$ cat src/rtl/toy_bpu_btb_ctrl.sv
// BTB entry/PLRU memory port controller: serializes lookups and updates through one
// single-ported, 1-cycle-latency SRAM and performs the PLRU read-modify-write.
module toy_bpu_btb_ctrl #(
    parameter int WAY_NUM     = 4,
    parameter int INDEX_WIDTH = 7,
    parameter int TAG_WIDTH   = 12,
    parameter int ENTRY_WIDTH = 48
) (
    input  logic                           clk,
    input  logic                           rst,
    input  logic                           lkp_vld,
    output logic                           lkp_rdy,
    input  logic [INDEX_WIDTH-1:0]         lkp_index,
    input  logic [TAG_WIDTH-1:0]           lkp_tag,
    output logic                           rsp_vld,
    output logic                           rsp_hit,
    output logic [$clog2(WAY_NUM)-1:0]     rsp_way,
    output logic [ENTRY_WIDTH-1:0]         rsp_entry,
    input  logic                           upd_vld,
    output logic                           upd_rdy,
    input  logic [INDEX_WIDTH-1:0]         upd_index,
    input  logic [ENTRY_WIDTH-1:0]         upd_entry,
    output logic                           mem_req_vld,
    output logic [WAY_NUM-1:0]             mem_req_wren,
    output logic [INDEX_WIDTH-1:0]         mem_req_addr,
    output logic [WAY_NUM*ENTRY_WIDTH-1:0] mem_req_wdata_way,
    output logic [WAY_NUM-2:0]             mem_req_wdata_node,
    input  logic [WAY_NUM*ENTRY_WIDTH-1:0] mem_ack_rdata_way,
    input  logic [WAY_NUM-2:0]             mem_ack_rdata_node
);

    localparam int WAY_W  = $clog2(WAY_NUM);
    localparam int NODE_W = WAY_NUM - 1;
    localparam int BUS_W  = WAY_NUM * ENTRY_WIDTH;

    typedef enum logic [1:0] {IDLE, LKP_CMP, UPD_SEL} state_t;

    state_t                   state;
    state_t                   state_nxt;
    logic                     upd_acc;
    logic                     lkp_acc;
    logic [INDEX_WIDTH-1:0]   req_index_p0;
    logic [TAG_WIDTH-1:0]     req_tag_p0;
    logic [ENTRY_WIDTH-1:0]   req_entry_p0;
    logic [ENTRY_WIDTH-1:0]   rd_entry [WAY_NUM];
    logic [TAG_WIDTH-1:0]     cmp_tag;
    logic                     match_hit;
    logic [WAY_W-1:0]         match_way;
    logic [ENTRY_WIDTH-1:0]   match_entry;
    logic                     free_hit;
    logic [WAY_W-1:0]         free_way;
    logic [WAY_W-1:0]         sel_way;
    logic [ENTRY_WIDTH-1:0]   wr_entry;
    logic                     wr_en;

    // Heap-ordered tree walk; a 0 bit steers toward the lower-way child.
    function automatic logic [WAY_W-1:0] plru_victim(input logic [NODE_W-1:0] node);
        logic [NODE_W-1:0] sh;
        int k;
        k = 0;
        for (int l = 0; l < WAY_W; l++) begin
            sh = node >> k;
            k  = 2 * k + 1 + int'(sh[0]);
        end
        return WAY_W'(k - NODE_W);
    endfunction

    function automatic logic [NODE_W-1:0] plru_touch(input logic [NODE_W-1:0] node,
                                                     input logic [WAY_W-1:0]  way);
        logic [NODE_W-1:0] n;
        logic [WAY_W-1:0]  sw;
        logic              d;
        int k;
        n = node;
        k = 0;
        for (int l = 0; l < WAY_W; l++) begin
            sw = way >> (WAY_W - 1 - l);
            d  = sw[0];
            if (d) n = n & ~(NODE_W'(1) << k);
            else   n = n | (NODE_W'(1) << k);
            k = 2 * k + 1 + int'(d);
        end
        return n;
    endfunction

    assign upd_rdy = (state == IDLE);
    assign lkp_rdy = (state == IDLE) && !upd_vld;
    assign upd_acc = upd_vld && upd_rdy;
    assign lkp_acc = lkp_vld && lkp_rdy;

    always_ff @(posedge clk or posedge rst) begin
        if (rst) state <= IDLE;
        else     state <= state_nxt;
    end

    always_comb begin
        state_nxt = state;
        case (state)
            IDLE: begin
                if (upd_acc)      state_nxt = UPD_SEL;
                else if (lkp_acc) state_nxt = LKP_CMP;
            end
            LKP_CMP: state_nxt = IDLE;
            UPD_SEL: state_nxt = IDLE;
            default: state_nxt = IDLE;
        endcase
    end

    // Stage p0: request captured at acceptance, held while the read returns
    always_ff @(posedge clk) begin
        if (upd_acc) begin
            req_index_p0 <= upd_index;
            req_entry_p0 <= upd_entry;
        end else if (lkp_acc) begin
            req_index_p0 <= lkp_index;
            req_tag_p0   <= lkp_tag;
        end
    end

    always_comb begin
        cmp_tag     = (state == UPD_SEL) ? req_entry_p0[ENTRY_WIDTH-2 -: TAG_WIDTH] : req_tag_p0;
        match_hit   = 1'b0;
        match_way   = '0;
        match_entry = '0;
        free_hit    = 1'b0;
        free_way    = '0;
        // Descending scan so the lowest matching index is the last one written.
        for (int i = WAY_NUM - 1; i >= 0; i--) begin
            rd_entry[i] = mem_ack_rdata_way[i*ENTRY_WIDTH +: ENTRY_WIDTH];
            if (rd_entry[i][ENTRY_WIDTH-1] && rd_entry[i][ENTRY_WIDTH-2 -: TAG_WIDTH] == cmp_tag) begin
                match_hit   = 1'b1;
                match_way   = WAY_W'(i);
                match_entry = rd_entry[i];
            end
            if (!rd_entry[i][ENTRY_WIDTH-1]) begin
                free_hit = 1'b1;
                free_way = WAY_W'(i);
            end
        end
        if (state == UPD_SEL) begin
            sel_way  = match_hit ? match_way : (free_hit ? free_way : plru_victim(mem_ack_rdata_node));
            wr_entry = req_entry_p0;
            wr_en    = 1'b1;
        end else begin
            sel_way  = match_way;
            wr_entry = match_entry;
            wr_en    = (state == LKP_CMP) && match_hit;
        end
    end

    always_comb begin
        mem_req_vld        = 1'b0;
        mem_req_wren       = '0;
        mem_req_addr       = '0;
        mem_req_wdata_way  = '0;
        mem_req_wdata_node = '0;
        if (!rst) begin
            if (state == IDLE) begin
                if (upd_acc) begin
                    mem_req_vld  = 1'b1;
                    mem_req_addr = upd_index;
                end else if (lkp_acc) begin
                    mem_req_vld  = 1'b1;
                    mem_req_addr = lkp_index;
                end
            end else if (wr_en) begin
                mem_req_vld        = 1'b1;
                mem_req_addr       = req_index_p0;
                mem_req_wdata_node = plru_touch(mem_ack_rdata_node, sel_way);
                for (int i = 0; i < WAY_NUM; i++) begin
                    if (sel_way == WAY_W'(i)) begin
                        mem_req_wren[i]                               = 1'b1;
                        mem_req_wdata_way[i*ENTRY_WIDTH +: ENTRY_WIDTH] = wr_entry;
                    end
                end
            end
        end
    end

    // Stage p1: lookup result registered out of the compare cycle
    always_ff @(posedge clk or posedge rst) begin
        if (rst) begin
            rsp_vld   <= 1'b0;
            rsp_hit   <= 1'b0;
            rsp_way   <= '0;
            rsp_entry <= '0;
        end else begin
            rsp_vld <= (state == LKP_CMP);
            if (state == LKP_CMP) begin
                rsp_hit   <= match_hit;
                rsp_way   <= match_way;
                rsp_entry <= match_entry;
            end
        end
    end

endmodule

$ cat config.mk
export PLATFORM = asap7
export DESIGN_NAME = toy_bpu_btb_ctrl
export DESIGN_NICKNAME = d
export VERILOG_FILES = /design/src/rtl/toy_bpu_btb_ctrl.sv
export SDC_FILE = /design/constraint.sdc
export NUM_CORES = 1
export LEC_CHECK = 0
export ABC_AREA = 1
export ABC_CLOCK_PERIOD_IN_PS = 575
export BUFFER_PORTS_ARGS = -buffer_cell BUFx2_ASAP7_75t_R
export CORE_ASPECT_RATIO = 0.7
export CORE_MARGIN = 1
export CORE_UTILIZATION = 35
export CORNER = TC
export CTS_CLUSTER_SIZE = 16
export DETAILED_ROUTE_END_ITERATION = 10
export PLACE_DENSITY = 0.65
export RECOVER_POWER = 100
export SLEW_MARGIN = 20
export SYNTH_ARGS = -nofsm -noshare
export SYNTH_HDL_FRONTEND = slang
export SYNTH_SLANG_ARGS = --single-unit
$ cat constraint.sdc
# times in ps, capacitances in fF
create_clock -name clk -period 575 [get_ports clk]
set_input_delay 115 -clock clk [delete_from_list [all_inputs] [get_ports clk]]
set_output_delay 115 -clock clk [all_outputs]
set_load 2 [all_outputs]
==> impl_metrics.ini, run 1 <==
[run_status]
status = finished, violations left
violations = negative setup slack

[synth]
synth_cell_types = 30
mappedNetlistArea_um2 = 183
synth_warnings = 1
ys_top_cells_by_area = NOR2x1 (14%), OAI21x1 (12%), DFFASRHQNx1 (11%)
synth_seq_cells = 120
yosysSeqAreaShare = 0.217
syn_inst = 1691
synth.top_cell.area_share = 0.144
postSynthAreaPerCell_um2 = 0.108
ys.flop_type = DFFHQNx1
async_flop_share = 0.442
synth_top_area_cell = NOR2x1

[timing]
max_freq_mhz = 1400
fin_skew_ps = 7.56
tightestPinTransition_ps = 310
fin_tns_setup_ps = -25972
worst_hold_slack_ps = 54.7
hold_viol = 0
slew_headroom = 0.0299
worst_slack_ps = -138
setup_viol = 207
fin_crit_ps = 713
fin_crit_sh = 1.24
report.final.slew_viol_count = 0
rsz0062_at_grt = true

[drt]
drtPass1Iterations = 4
wl_m4_um = 1070
drtIter0Drc = 263
wl_m2_um = 2510
ant_nets = 0
drc = 0
num_vias = 18826
m3RoutedLength_um = 3060
drt-total-wl_um = 6980
wl_per_cell_um = 2.50
via_per_inst = 6.75

[clock_network]
insertion_delay_ps = 82
clock-root-buffer = BUFx8
path_clk_slew_ps = 14
ctsHtreeMaxLevel = 4
numCtsBuffers = 17
ctsHoldBuffers = 0
cts.sinks = 120
cts_tree = done
cts_buffer_depth = 2

[setup_path]
crit_start = state[0]
r2r-start = state[0]
crit_fanout = 6
worstSetupStartpointType = flop
crit_path_end = mem_req_wdata_way[57]
arrival_ps = 598
critPathKind = flop to primary output
rrSetupSlack_ps = 12
cp.required_ps = 460
end_kind = primary output
r2r-end = req_entry_p0[22]
r2r_cells = 8

[power]
clock_power_share = 0.316
swShare = 0.356
internal_power_uw = 874
switching_power_uw = 483
pwr-share-comb = 0.430
ir_drop_mv = 4.05
p_leak_nw = 320
p_total_mw = 1.36
p_seq_frac = 0.254
power_density_mw_per_mm2 = 4730

[floorplanning]
pin_count = 534
die_h_um = 21.1
std_cell_rows = 70
die_w_um = 29.3
die-area_um2 = 619
start_util = 0.355
coreArea_um2 = 515

[layout]
nNetsFinal = 2871
layout_common_cells = BUFx3 (392), BUFx2 (374), INVx1 (311)
fill_cells = 2623
fin_area_um2 = 287
area_growth_pct = 57.0
drive_above_1_share = 0.453
diodes = 0
final_common_cell = BUFx3

[grt]
grt_start_max_net_pins = 98
grt_pass1_vias = 16883
grt_usage = 0.130
overflow = 0
grt_pass1_wl_um = 9900

[placed_design]
gp_congestion = 0.638
place_area_um2 = 252
port_buffers = 533
dp.final_hpwl_um = 5590
place_ws_ps = -59.3

[job]
drv_cap = 0

[hold_path]
hold_path_class = input pin to flop
worst min-delay path by stage:
stage,slack [ps],startpoint,cells after the start,endpoint
floorplan,55,rsp_hit,1,rsp_hit
global placement,57,rsp_hit,1,rsp_hit
detailed placement,58,rsp_hit,1,rsp_hit
CTS,50,lkp_tag[9],2,req_tag_p0[9]
global route,51,upd_entry[21],2,req_entry_p0[21]
finish,55,upd_entry[21],2,req_entry_p0[21]
cells in the mapped netlist (49+ instances only):
master / n
NAND3x1: 49
NAND2x1: 167
DFFASRHQNx1: 53
NOR3x1: 57
DFFHQNx1: 67
OA21x2: 52
BUFx2: 79
AOI21x1: 83
INVx1: 321
AO21x1: 129
NOR2x1: 300
OAI21x1: 185
AND3x1: 49
what timing repair did:
action,4_1_cts,5_1_grt
setup buffers,52,35
setup endpoints to repair,207,207
gates cloned,4,3
gates resized for setup,274,150
pin swaps,59,65
power groups by stage:
stage	Clock [mW]	Sequential [mW]	Combinational, mW
6_report	0.430	0.345	0.583
5_1_grt	0.441	0.347	0.604
4_1_cts	0.434	0.345	0.569
3_5_place_dp	0	0.350	0.544
3_3_place_gp	0	0.349	0.540
2_1_floorplan	0	0.348	0.359
logic make-up (layout without fill, tap and decap cells):
kind of cell	Yosys count	after routing	share of synthesized area
other	1	53	0.000239
AOI/OAI and AO/OA	456	456	0.267
buffers and inverters	437	1305	0.129
and+or+nand+nor	663	663	0.375
DFF	120	120	0.217
xor gates and xnor gates	14	14	0.0123
critical path, stage by stage (launching register included):
cell	delay (ps)
DFFASRHQNx1	74
BUFx3	33
NAND2x2	25
BUFx6f	27
BUFx6f	19
NOR2x2	16
BUFx6f	22
OAI21x1	19
NAND3x1	16
NOR3x1	17
NAND2x1	18
BUFx3	29
INVx4	15
BUFx12f	22
BUFx12f	20
AOI21x1	12
OAI21x1	11
NAND2x1	17
OAI21x1	39
NOR2x1	28
BUFx3	26
flip-flops by register name, summed over array words and instances (netlist names):
signal and count:
req_tag_p0 12, req_entry_p0 48, rsp_way 2, rsp_entry 47, req_index_p0 7, rsp_hit 1
rsp_vld 1, state 2
final cells by class:
type / instances / area, um^2 / area share
clock buffer: 24 / 7.54 / 0.0263
timing repair buffer: 944 / 91.5 / 0.319
sequential: 120 / 39.6 / 0.138
tie: 53 / 2.32 / 0.00808
multi-input combinational: 1133 / 125 / 0.436
inverter: 329 / 14.8 / 0.0515
tap: 176 / 5.13 / 0.0179
clock inverter: 8 / 0.977 / 0.00340
routing by layer:
| layer | part of all wire | up-vias | track usage |
|---|---|---|---|
| M1 | - | 7038 | - |
| M2 | 0.36 | 9906 | 0.302 |
| M3 | 0.44 | 1503 | 0.234 |
| M4 | 0.15 | 379 | 0.0628 |
| M5 | 0.049 | 0 | 0.0395 |
| M6 | 0 | 0 | 0 |
| M7 | 0 | - | 0 |
stage by stage:
stage          instances  utilization
2_1_floorplan       1743            -
3_3_place_gp        2662        0.490
3_5_place_dp        2662        0.490
4_1_cts             2750        0.537
5_1_grt             2787        0.557
6_report            2787        0.557
Note: power is estimated with default switching activity, not from simulation.
==> inputs of run 2 (changes only) <==
--- a/config.mk
+++ b/config.mk
@@ -6,15 +6,14 @@
 export NUM_CORES = 1
 export LEC_CHECK = 0
 export ABC_AREA = 1
-export ABC_CLOCK_PERIOD_IN_PS = 575
 export BUFFER_PORTS_ARGS = -buffer_cell BUFx2_ASAP7_75t_R
 export CORE_ASPECT_RATIO = 0.7
 export CORE_MARGIN = 1
-export CORE_UTILIZATION = 35
+export CORE_UTILIZATION = 47
 export CORNER = TC
 export CTS_CLUSTER_SIZE = 16
 export DETAILED_ROUTE_END_ITERATION = 10
-export PLACE_DENSITY = 0.65
+export PLACE_DENSITY = 0.82
 export RECOVER_POWER = 100
 export SLEW_MARGIN = 20
 export SYNTH_ARGS = -nofsm -noshare
==> run 2 against run 1 <==
  * The flow still finishes with violations (negative setup slack)
  * Sequential power is essentially flat
  * Clock power is 5.1% lower
  * Global-route usage is 4.8 points higher
  * Die area is 24% lower
  * Combinational power increased by 4.5%
  * Clock skew is 1.6 ps higher
  * Largest cell class unchanged
  * Highest routed layer is now M7
==> impl_metrics.ini, run 2 (synthesized netlist as in run 1, its figures left out) <==
[run_status]
status = finished, violations left
violations = negative setup slack

[timing]
setup_viol = 207
worst_hold_slack_ps = 53.6
hold_viol = 0
fin_skew_ps = 9.17
worst_slack_ps = -143
fin_crit_sh = 1.25
rsz0062_at_grt = true
slew_headroom = 0.123
tightestPinTransition_ps = 281
max_freq_mhz = 1390
report.final.slew_viol_count = 0
fin_crit_ps = 718
fin_tns_setup_ps = -26742

[grt]
grt_start_max_net_pins = 92
grt_pass1_vias = 17956
grt_usage = 0.177
overflow = 0
grt_pass1_wl_um = 10200

[layout]
fill_cells = 1418
top_register = req_entry_p0
nNetsFinal = 2849
largest_reg_flops = 48
reg.largest.list = req_entry_p0 x48, rsp_entry x47, req_tag_p0 x12
fin_area_um2 = 292
area_growth_pct = 59.8
fin_cells = 2709
utilization = 0.766
layout_common_cells = BUFx2 (364), BUFx3 (320), INVx1 (307)
diodes = 0
drive_above_1_share = 0.463
final_common_cell = BUFx2

[job]
drv_cap = 0

[placed_design]
place_area_um2 = 248
place_ws_ps = -51.9
dp.final_hpwl_um = 5380
dp_cells = 2559
port_buffers = 533
gp_congestion = 0.655

[power]
ir_drop_mv = 2.97
p_total_mw = 1.36
clock_power_share = 0.300
p_seq_frac = 0.254
internal_power_uw = 859
swShare = 0.370
pwr-share-comb = 0.447
power_density_mw_per_mm2 = 4670
p_leak_nw = 341
switching_power_uw = 504

[setup_path]
r2r-start = state[0]
r2r_cells = 20
cp.required_ps = 460
critPathKind = flop to primary output
crit_fanout = 6
end_kind = primary output
worstSetupStartpointType = flop
arrival_ps = 603
crit_start = state[0]
r2r-end = rsp_entry[13]
rrSetupSlack_ps = 62

[clock_network]
numCtsBuffers = 17
clock-root-buffer = BUFx8
ctsHtreeMaxLevel = 4
cts.sinks = 120
cts_tree = done
insertion_delay_ps = 83
ctsHoldBuffers = 0
path_clk_slew_ps = 14
cts_buffer_depth = 2

[floorplanning]
die-area_um2 = 473
std_cell_rows = 60
start_util = 0.479
die_h_um = 18.5
coreArea_um2 = 381
pin_count = 534
die_w_um = 25.6

[drt]
ant_nets = 0
via_per_inst = 7.39
drt-total-wl_um = 7820
drtIter0Drc = 347
drc = 0
m3RoutedLength_um = 3520
wl_per_cell_um = 2.88
wl_m4_um = 1580
wl_m2_um = 2180
num_vias = 20033
drtPass1Iterations = 4

[hold_path]
hp-start = upd_entry[6]
min_to = req_entry_p0[6]
min_path_cells = 2
hold_path_class = input pin to flop
run 2: changes by cell type in the layout (fill, tap and decap cells not counted), sizes merged:
cell	before	now
INV	336	337
CKINVDC	1	2
BUF	968	944
run 2: repair_timing:
item | in CTS | in global routing
resized for setup | 329 | 181
pin swaps | 89 | 102
setup buffers | 46 | 47
cloned | 17 | 11
setup endpoints to repair | 207 | 207
run 2: worst max-delay path by stage:
stage	end	slack (ps)	cells past startpoint
finish	mem_req_wdata_way[180]	-143	19
CTS	mem_req_wdata_way[167]	-118	20
detailed placement	mem_req_wdata_way[32]	-52	18
floorplan	mem_req_wdata_way[182]	-34	16
global placement	mem_req_wdata_way[75]	-42	17
global route	mem_req_wdata_way[164]	-150	19
run 2: final cells by class:
cell class | instances | area, um^2 | area share
multi-input combinational | 1133 | 127 | 0.435
sequential | 120 | 39.6 | 0.136
tap | 120 | 3.50 | 0.0120
clock inverter | 10 | 1.28 | 0.00439
tie | 53 | 2.32 | 0.00793
clock buffer | 22 | 6.94 | 0.0238
inverter | 329 | 15.0 | 0.0513
timing repair buffer | 922 | 96.5 | 0.330
run 2: power by group through the flow:
stage | Sequential, mW | Clock, mW | Combinational (mW)
after CTS | 0.345 | 0.406 | 0.567
after floorplan | 0.348 | 0 | 0.359
after detailed placement | 0.350 | 0 | 0.539
final | 0.346 | 0.408 | 0.609
after global placement | 0.349 | 0 | 0.532
after global routing | 0.348 | 0.417 | 0.623
run 2: critical path: stages, from the launching register on:
cell	delay, ps
DFFASRHQNx1	74
INVx3	27
BUFx12f	27
OAI21x1	24
BUFx3	26
NAND3x1	12
NAND2x1	25
NOR2x1	19
NAND2x1	17
NOR2x1	20
NAND2x2	28
NAND2x2	22
OAI21x1	21
AOI21x1	21
BUFx3	31
NAND3x2	17
BUFx3	30
BUFx6f	26
NOR2x1	15
BUFx2	28
run 2: metal layers:
metal  vias up  share of wire  GRT usage
M7           -        0.00051          0
M6           4        0.00077          0
M5          14          0.067     0.0679
M4         479           0.20      0.101
M3        2319           0.45      0.335
M2       10225           0.28      0.372
M1        6992              -          -
==> inputs of run 3 (changes only) <==
==> constraint.sdc (replaced) <==
# times in ps, capacitances in fF
create_clock -name clk -period 630 [get_ports clk]
set_input_delay 31.5 -clock clk [delete_from_list [all_inputs] [get_ports clk]]
set_output_delay 31.5 -clock clk [all_outputs]
set_load 2 [all_outputs]
==> run 3 against run 2 <==
  * The flow still finishes with violations (negative setup slack)
  * Count of clock-buffer cells in the layout unchanged
  * Core utilization down 8.8 points
  * Setup slack better by 140 ps
  * Register-to-register slack better by 71 ps
  * Sequential cell count unchanged
  * Global-route usage down 1.3 points
  * Clock skew down 1.4 ps
  * Largest cell class unchanged
  * Cell area down 11%
  * Combinational power down 17%
  * Largest power group unchanged
  * Non-clock buffer count down 107
==> impl_metrics.ini, run 3 (synthesized netlist as in run 1, its figures left out) <==
[clock_network]
path_clk_slew_ps = 14
cts_buffer_depth = 2
clock-root-buffer = BUFx8
cts.sinks = 120
numCtsBuffers = 17
ctsHtreeMaxLevel = 4
cts_tree = done
insertion_delay_ps = 82

[drt]
via_per_inst = 7.27
drtIter0Drc = 327
ant_nets = 0
drtPass1Iterations = 4
drt-total-wl_um = 7090
drc = 0
wl_per_cell_um = 2.72
num_vias = 18920

[job]
drv_cap = 0

[placed_design]
gp_congestion = 0.651
port_buffers = 533
dp.final_hpwl_um = 4920

[hold_path]
hp-start = upd_entry[20]
hold_path_class = input pin to flop
min_path_cells = 4
min_to = req_entry_p0[20]

[timing]
report.final.slew_viol_count = 0
slew_headroom = 0.165
worst_hold_slack_ps = 3.10
worst_slack_ps = -7.13
rsz0062_at_grt = true
fin_crit_sh = 1.01
tightestPinTransition_ps = 267
fin_skew_ps = 7.80
max_freq_mhz = 1570
fin_crit_ps = 637
setup_viol = 32
hold_viol = 0

[grt]
grt_start_max_net_pins = 98
grt_pass1_vias = 16875
overflow = 0
grt_pass1_wl_um = 9570
grt_usage = 0.164

[setup_path]
worstSetupStartpointType = flop
critPathKind = flop to primary output
crit_fanout = 25
r2r-end = rsp_entry[10]
end_kind = primary output
r2r_cells = 19
r2r-start = state[0]
rrSetupSlack_ps = 133
cp.required_ps = 599
arrival_ps = 606

[power]
power_density_mw_per_mm2 = 4500
ir_drop_mv = 2.54
p_total_mw = 1.16
p_leak_nw = 248

[floorplanning]
std_cell_rows = 60
die_h_um = 18.5
pin_count = 534
die-area_um2 = 473
coreArea_um2 = 381
start_util = 0.479
die_w_um = 25.6

[layout]
regArea_um2 = 39.6
drive_above_1_share = 0.404
nNetsFinal = 2743
final_common_cell = BUFx2
multiInputGateArea_um2 = 123
layout_common_cells = BUFx2 (660), INVx1 (312), NOR2x1 (290)
largest_reg_flops = 48
diodes = 0
reg.largest.list = req_entry_p0 x48, rsp_entry x47, req_tag_p0 x12
utilization = 0.678
top_register = req_entry_p0
fill_cells = 1741
area_growth_pct = 41.5

[run_status]
violations = negative setup slack
status = finished, violations left
run 3: power by group:
group | switching, mW | internal [mW]
registers | 0.0314 | 0.287
logic | 0.281 | 0.223
clock network | 0.127 | 0.212
total | 0.439 | 0.723
run 3: cell type report:
cell class / instances / area share
Multi-Input combinational cell: 1133 / 0.474
Timing Repair Buffer: 815 / 0.264
Timing Repair inverter: 1 / 0.000282
Clock buffer: 22 / 0.0236
Inverter: 329 / 0.0570
Sequential cell: 120 / 0.153
Tie cell: 53 / 0.00896
Tap cell: 120 / 0.0135
Clock inverter: 10 / 0.00553
run 3: worst max-delay path by stage:
stage	end	slack, ps	startpoint
6_report	mem_req_wdata_way[152]	-7	state[0]
5_1_grt	mem_req_wdata_way[146]	-20	state[0]
4_1_cts	mem_req_wdata_way[10]	0.3	state[0]
3_5_place_dp	mem_req_wdata_way[77]	-34	state[0]
3_3_place_gp	mem_req_wdata_way[74]	-19	state[0]
2_1_floorplan	mem_req_wdata_way[182]	99	state[0]
run 3: critical path, cell delays in order, from the launching register on:
cell and delay (ps):
DFFASRHQNx1 58, BUFx6f 24, BUFx12f 21, NAND2x2 15, BUFx6f 25, NOR2x2 24, BUFx3 25, OAI21x1 10
NAND2x1 18, NOR2x1 16, NAND2x1 13, NOR2x1 15, NAND2x1 24, NAND2x2 21, OAI21x1 22, AOI21x1 22
BUFx6f 29, NAND3x2 33, BUFx12f 34, NOR2x1 21, BUFx2 27
run 3: stage by stage:
stage                     worst slack [ps]  area, um^2  cells  setup TNS (ps)
after floorplan                       99.0         185   1743               0
after global placement               -18.7         223   2327           -1388
after detailed placement             -34.1         223   2327           -4156
after CTS                            0.337         248   2540               0
after global routing                 -19.7         259   2603           -1345
final                                -7.13         259   2603           -94.0
run 3: timing repair:
action                                  CTS  global route
cloned                                    2             6
gates resized for setup                  61            70
setup buffers                            48            56
hold buffers                            131             0
endpoints found under the setup margin  200           198
pin swaps                                28            33
hold endpoints to repair                 67             0
run 3: metal layers:
| metal | up-vias | part of all wire | wire length (um) | global-route usage |
|---|---|---|---|---|
| M7 | - | 0.00042 | 3 | 0 |
| M6 | 2 | 0.00071 | 5 | 0 |
| M5 | 14 | 0.073 | 520 | 0.0677 |
| M4 | 457 | 0.20 | 1380 | 0.0907 |
| M3 | 2093 | 0.44 | 3130 | 0.306 |
| M2 | 9577 | 0.29 | 2050 | 0.348 |
| M1 | 6777 | - | - | - |
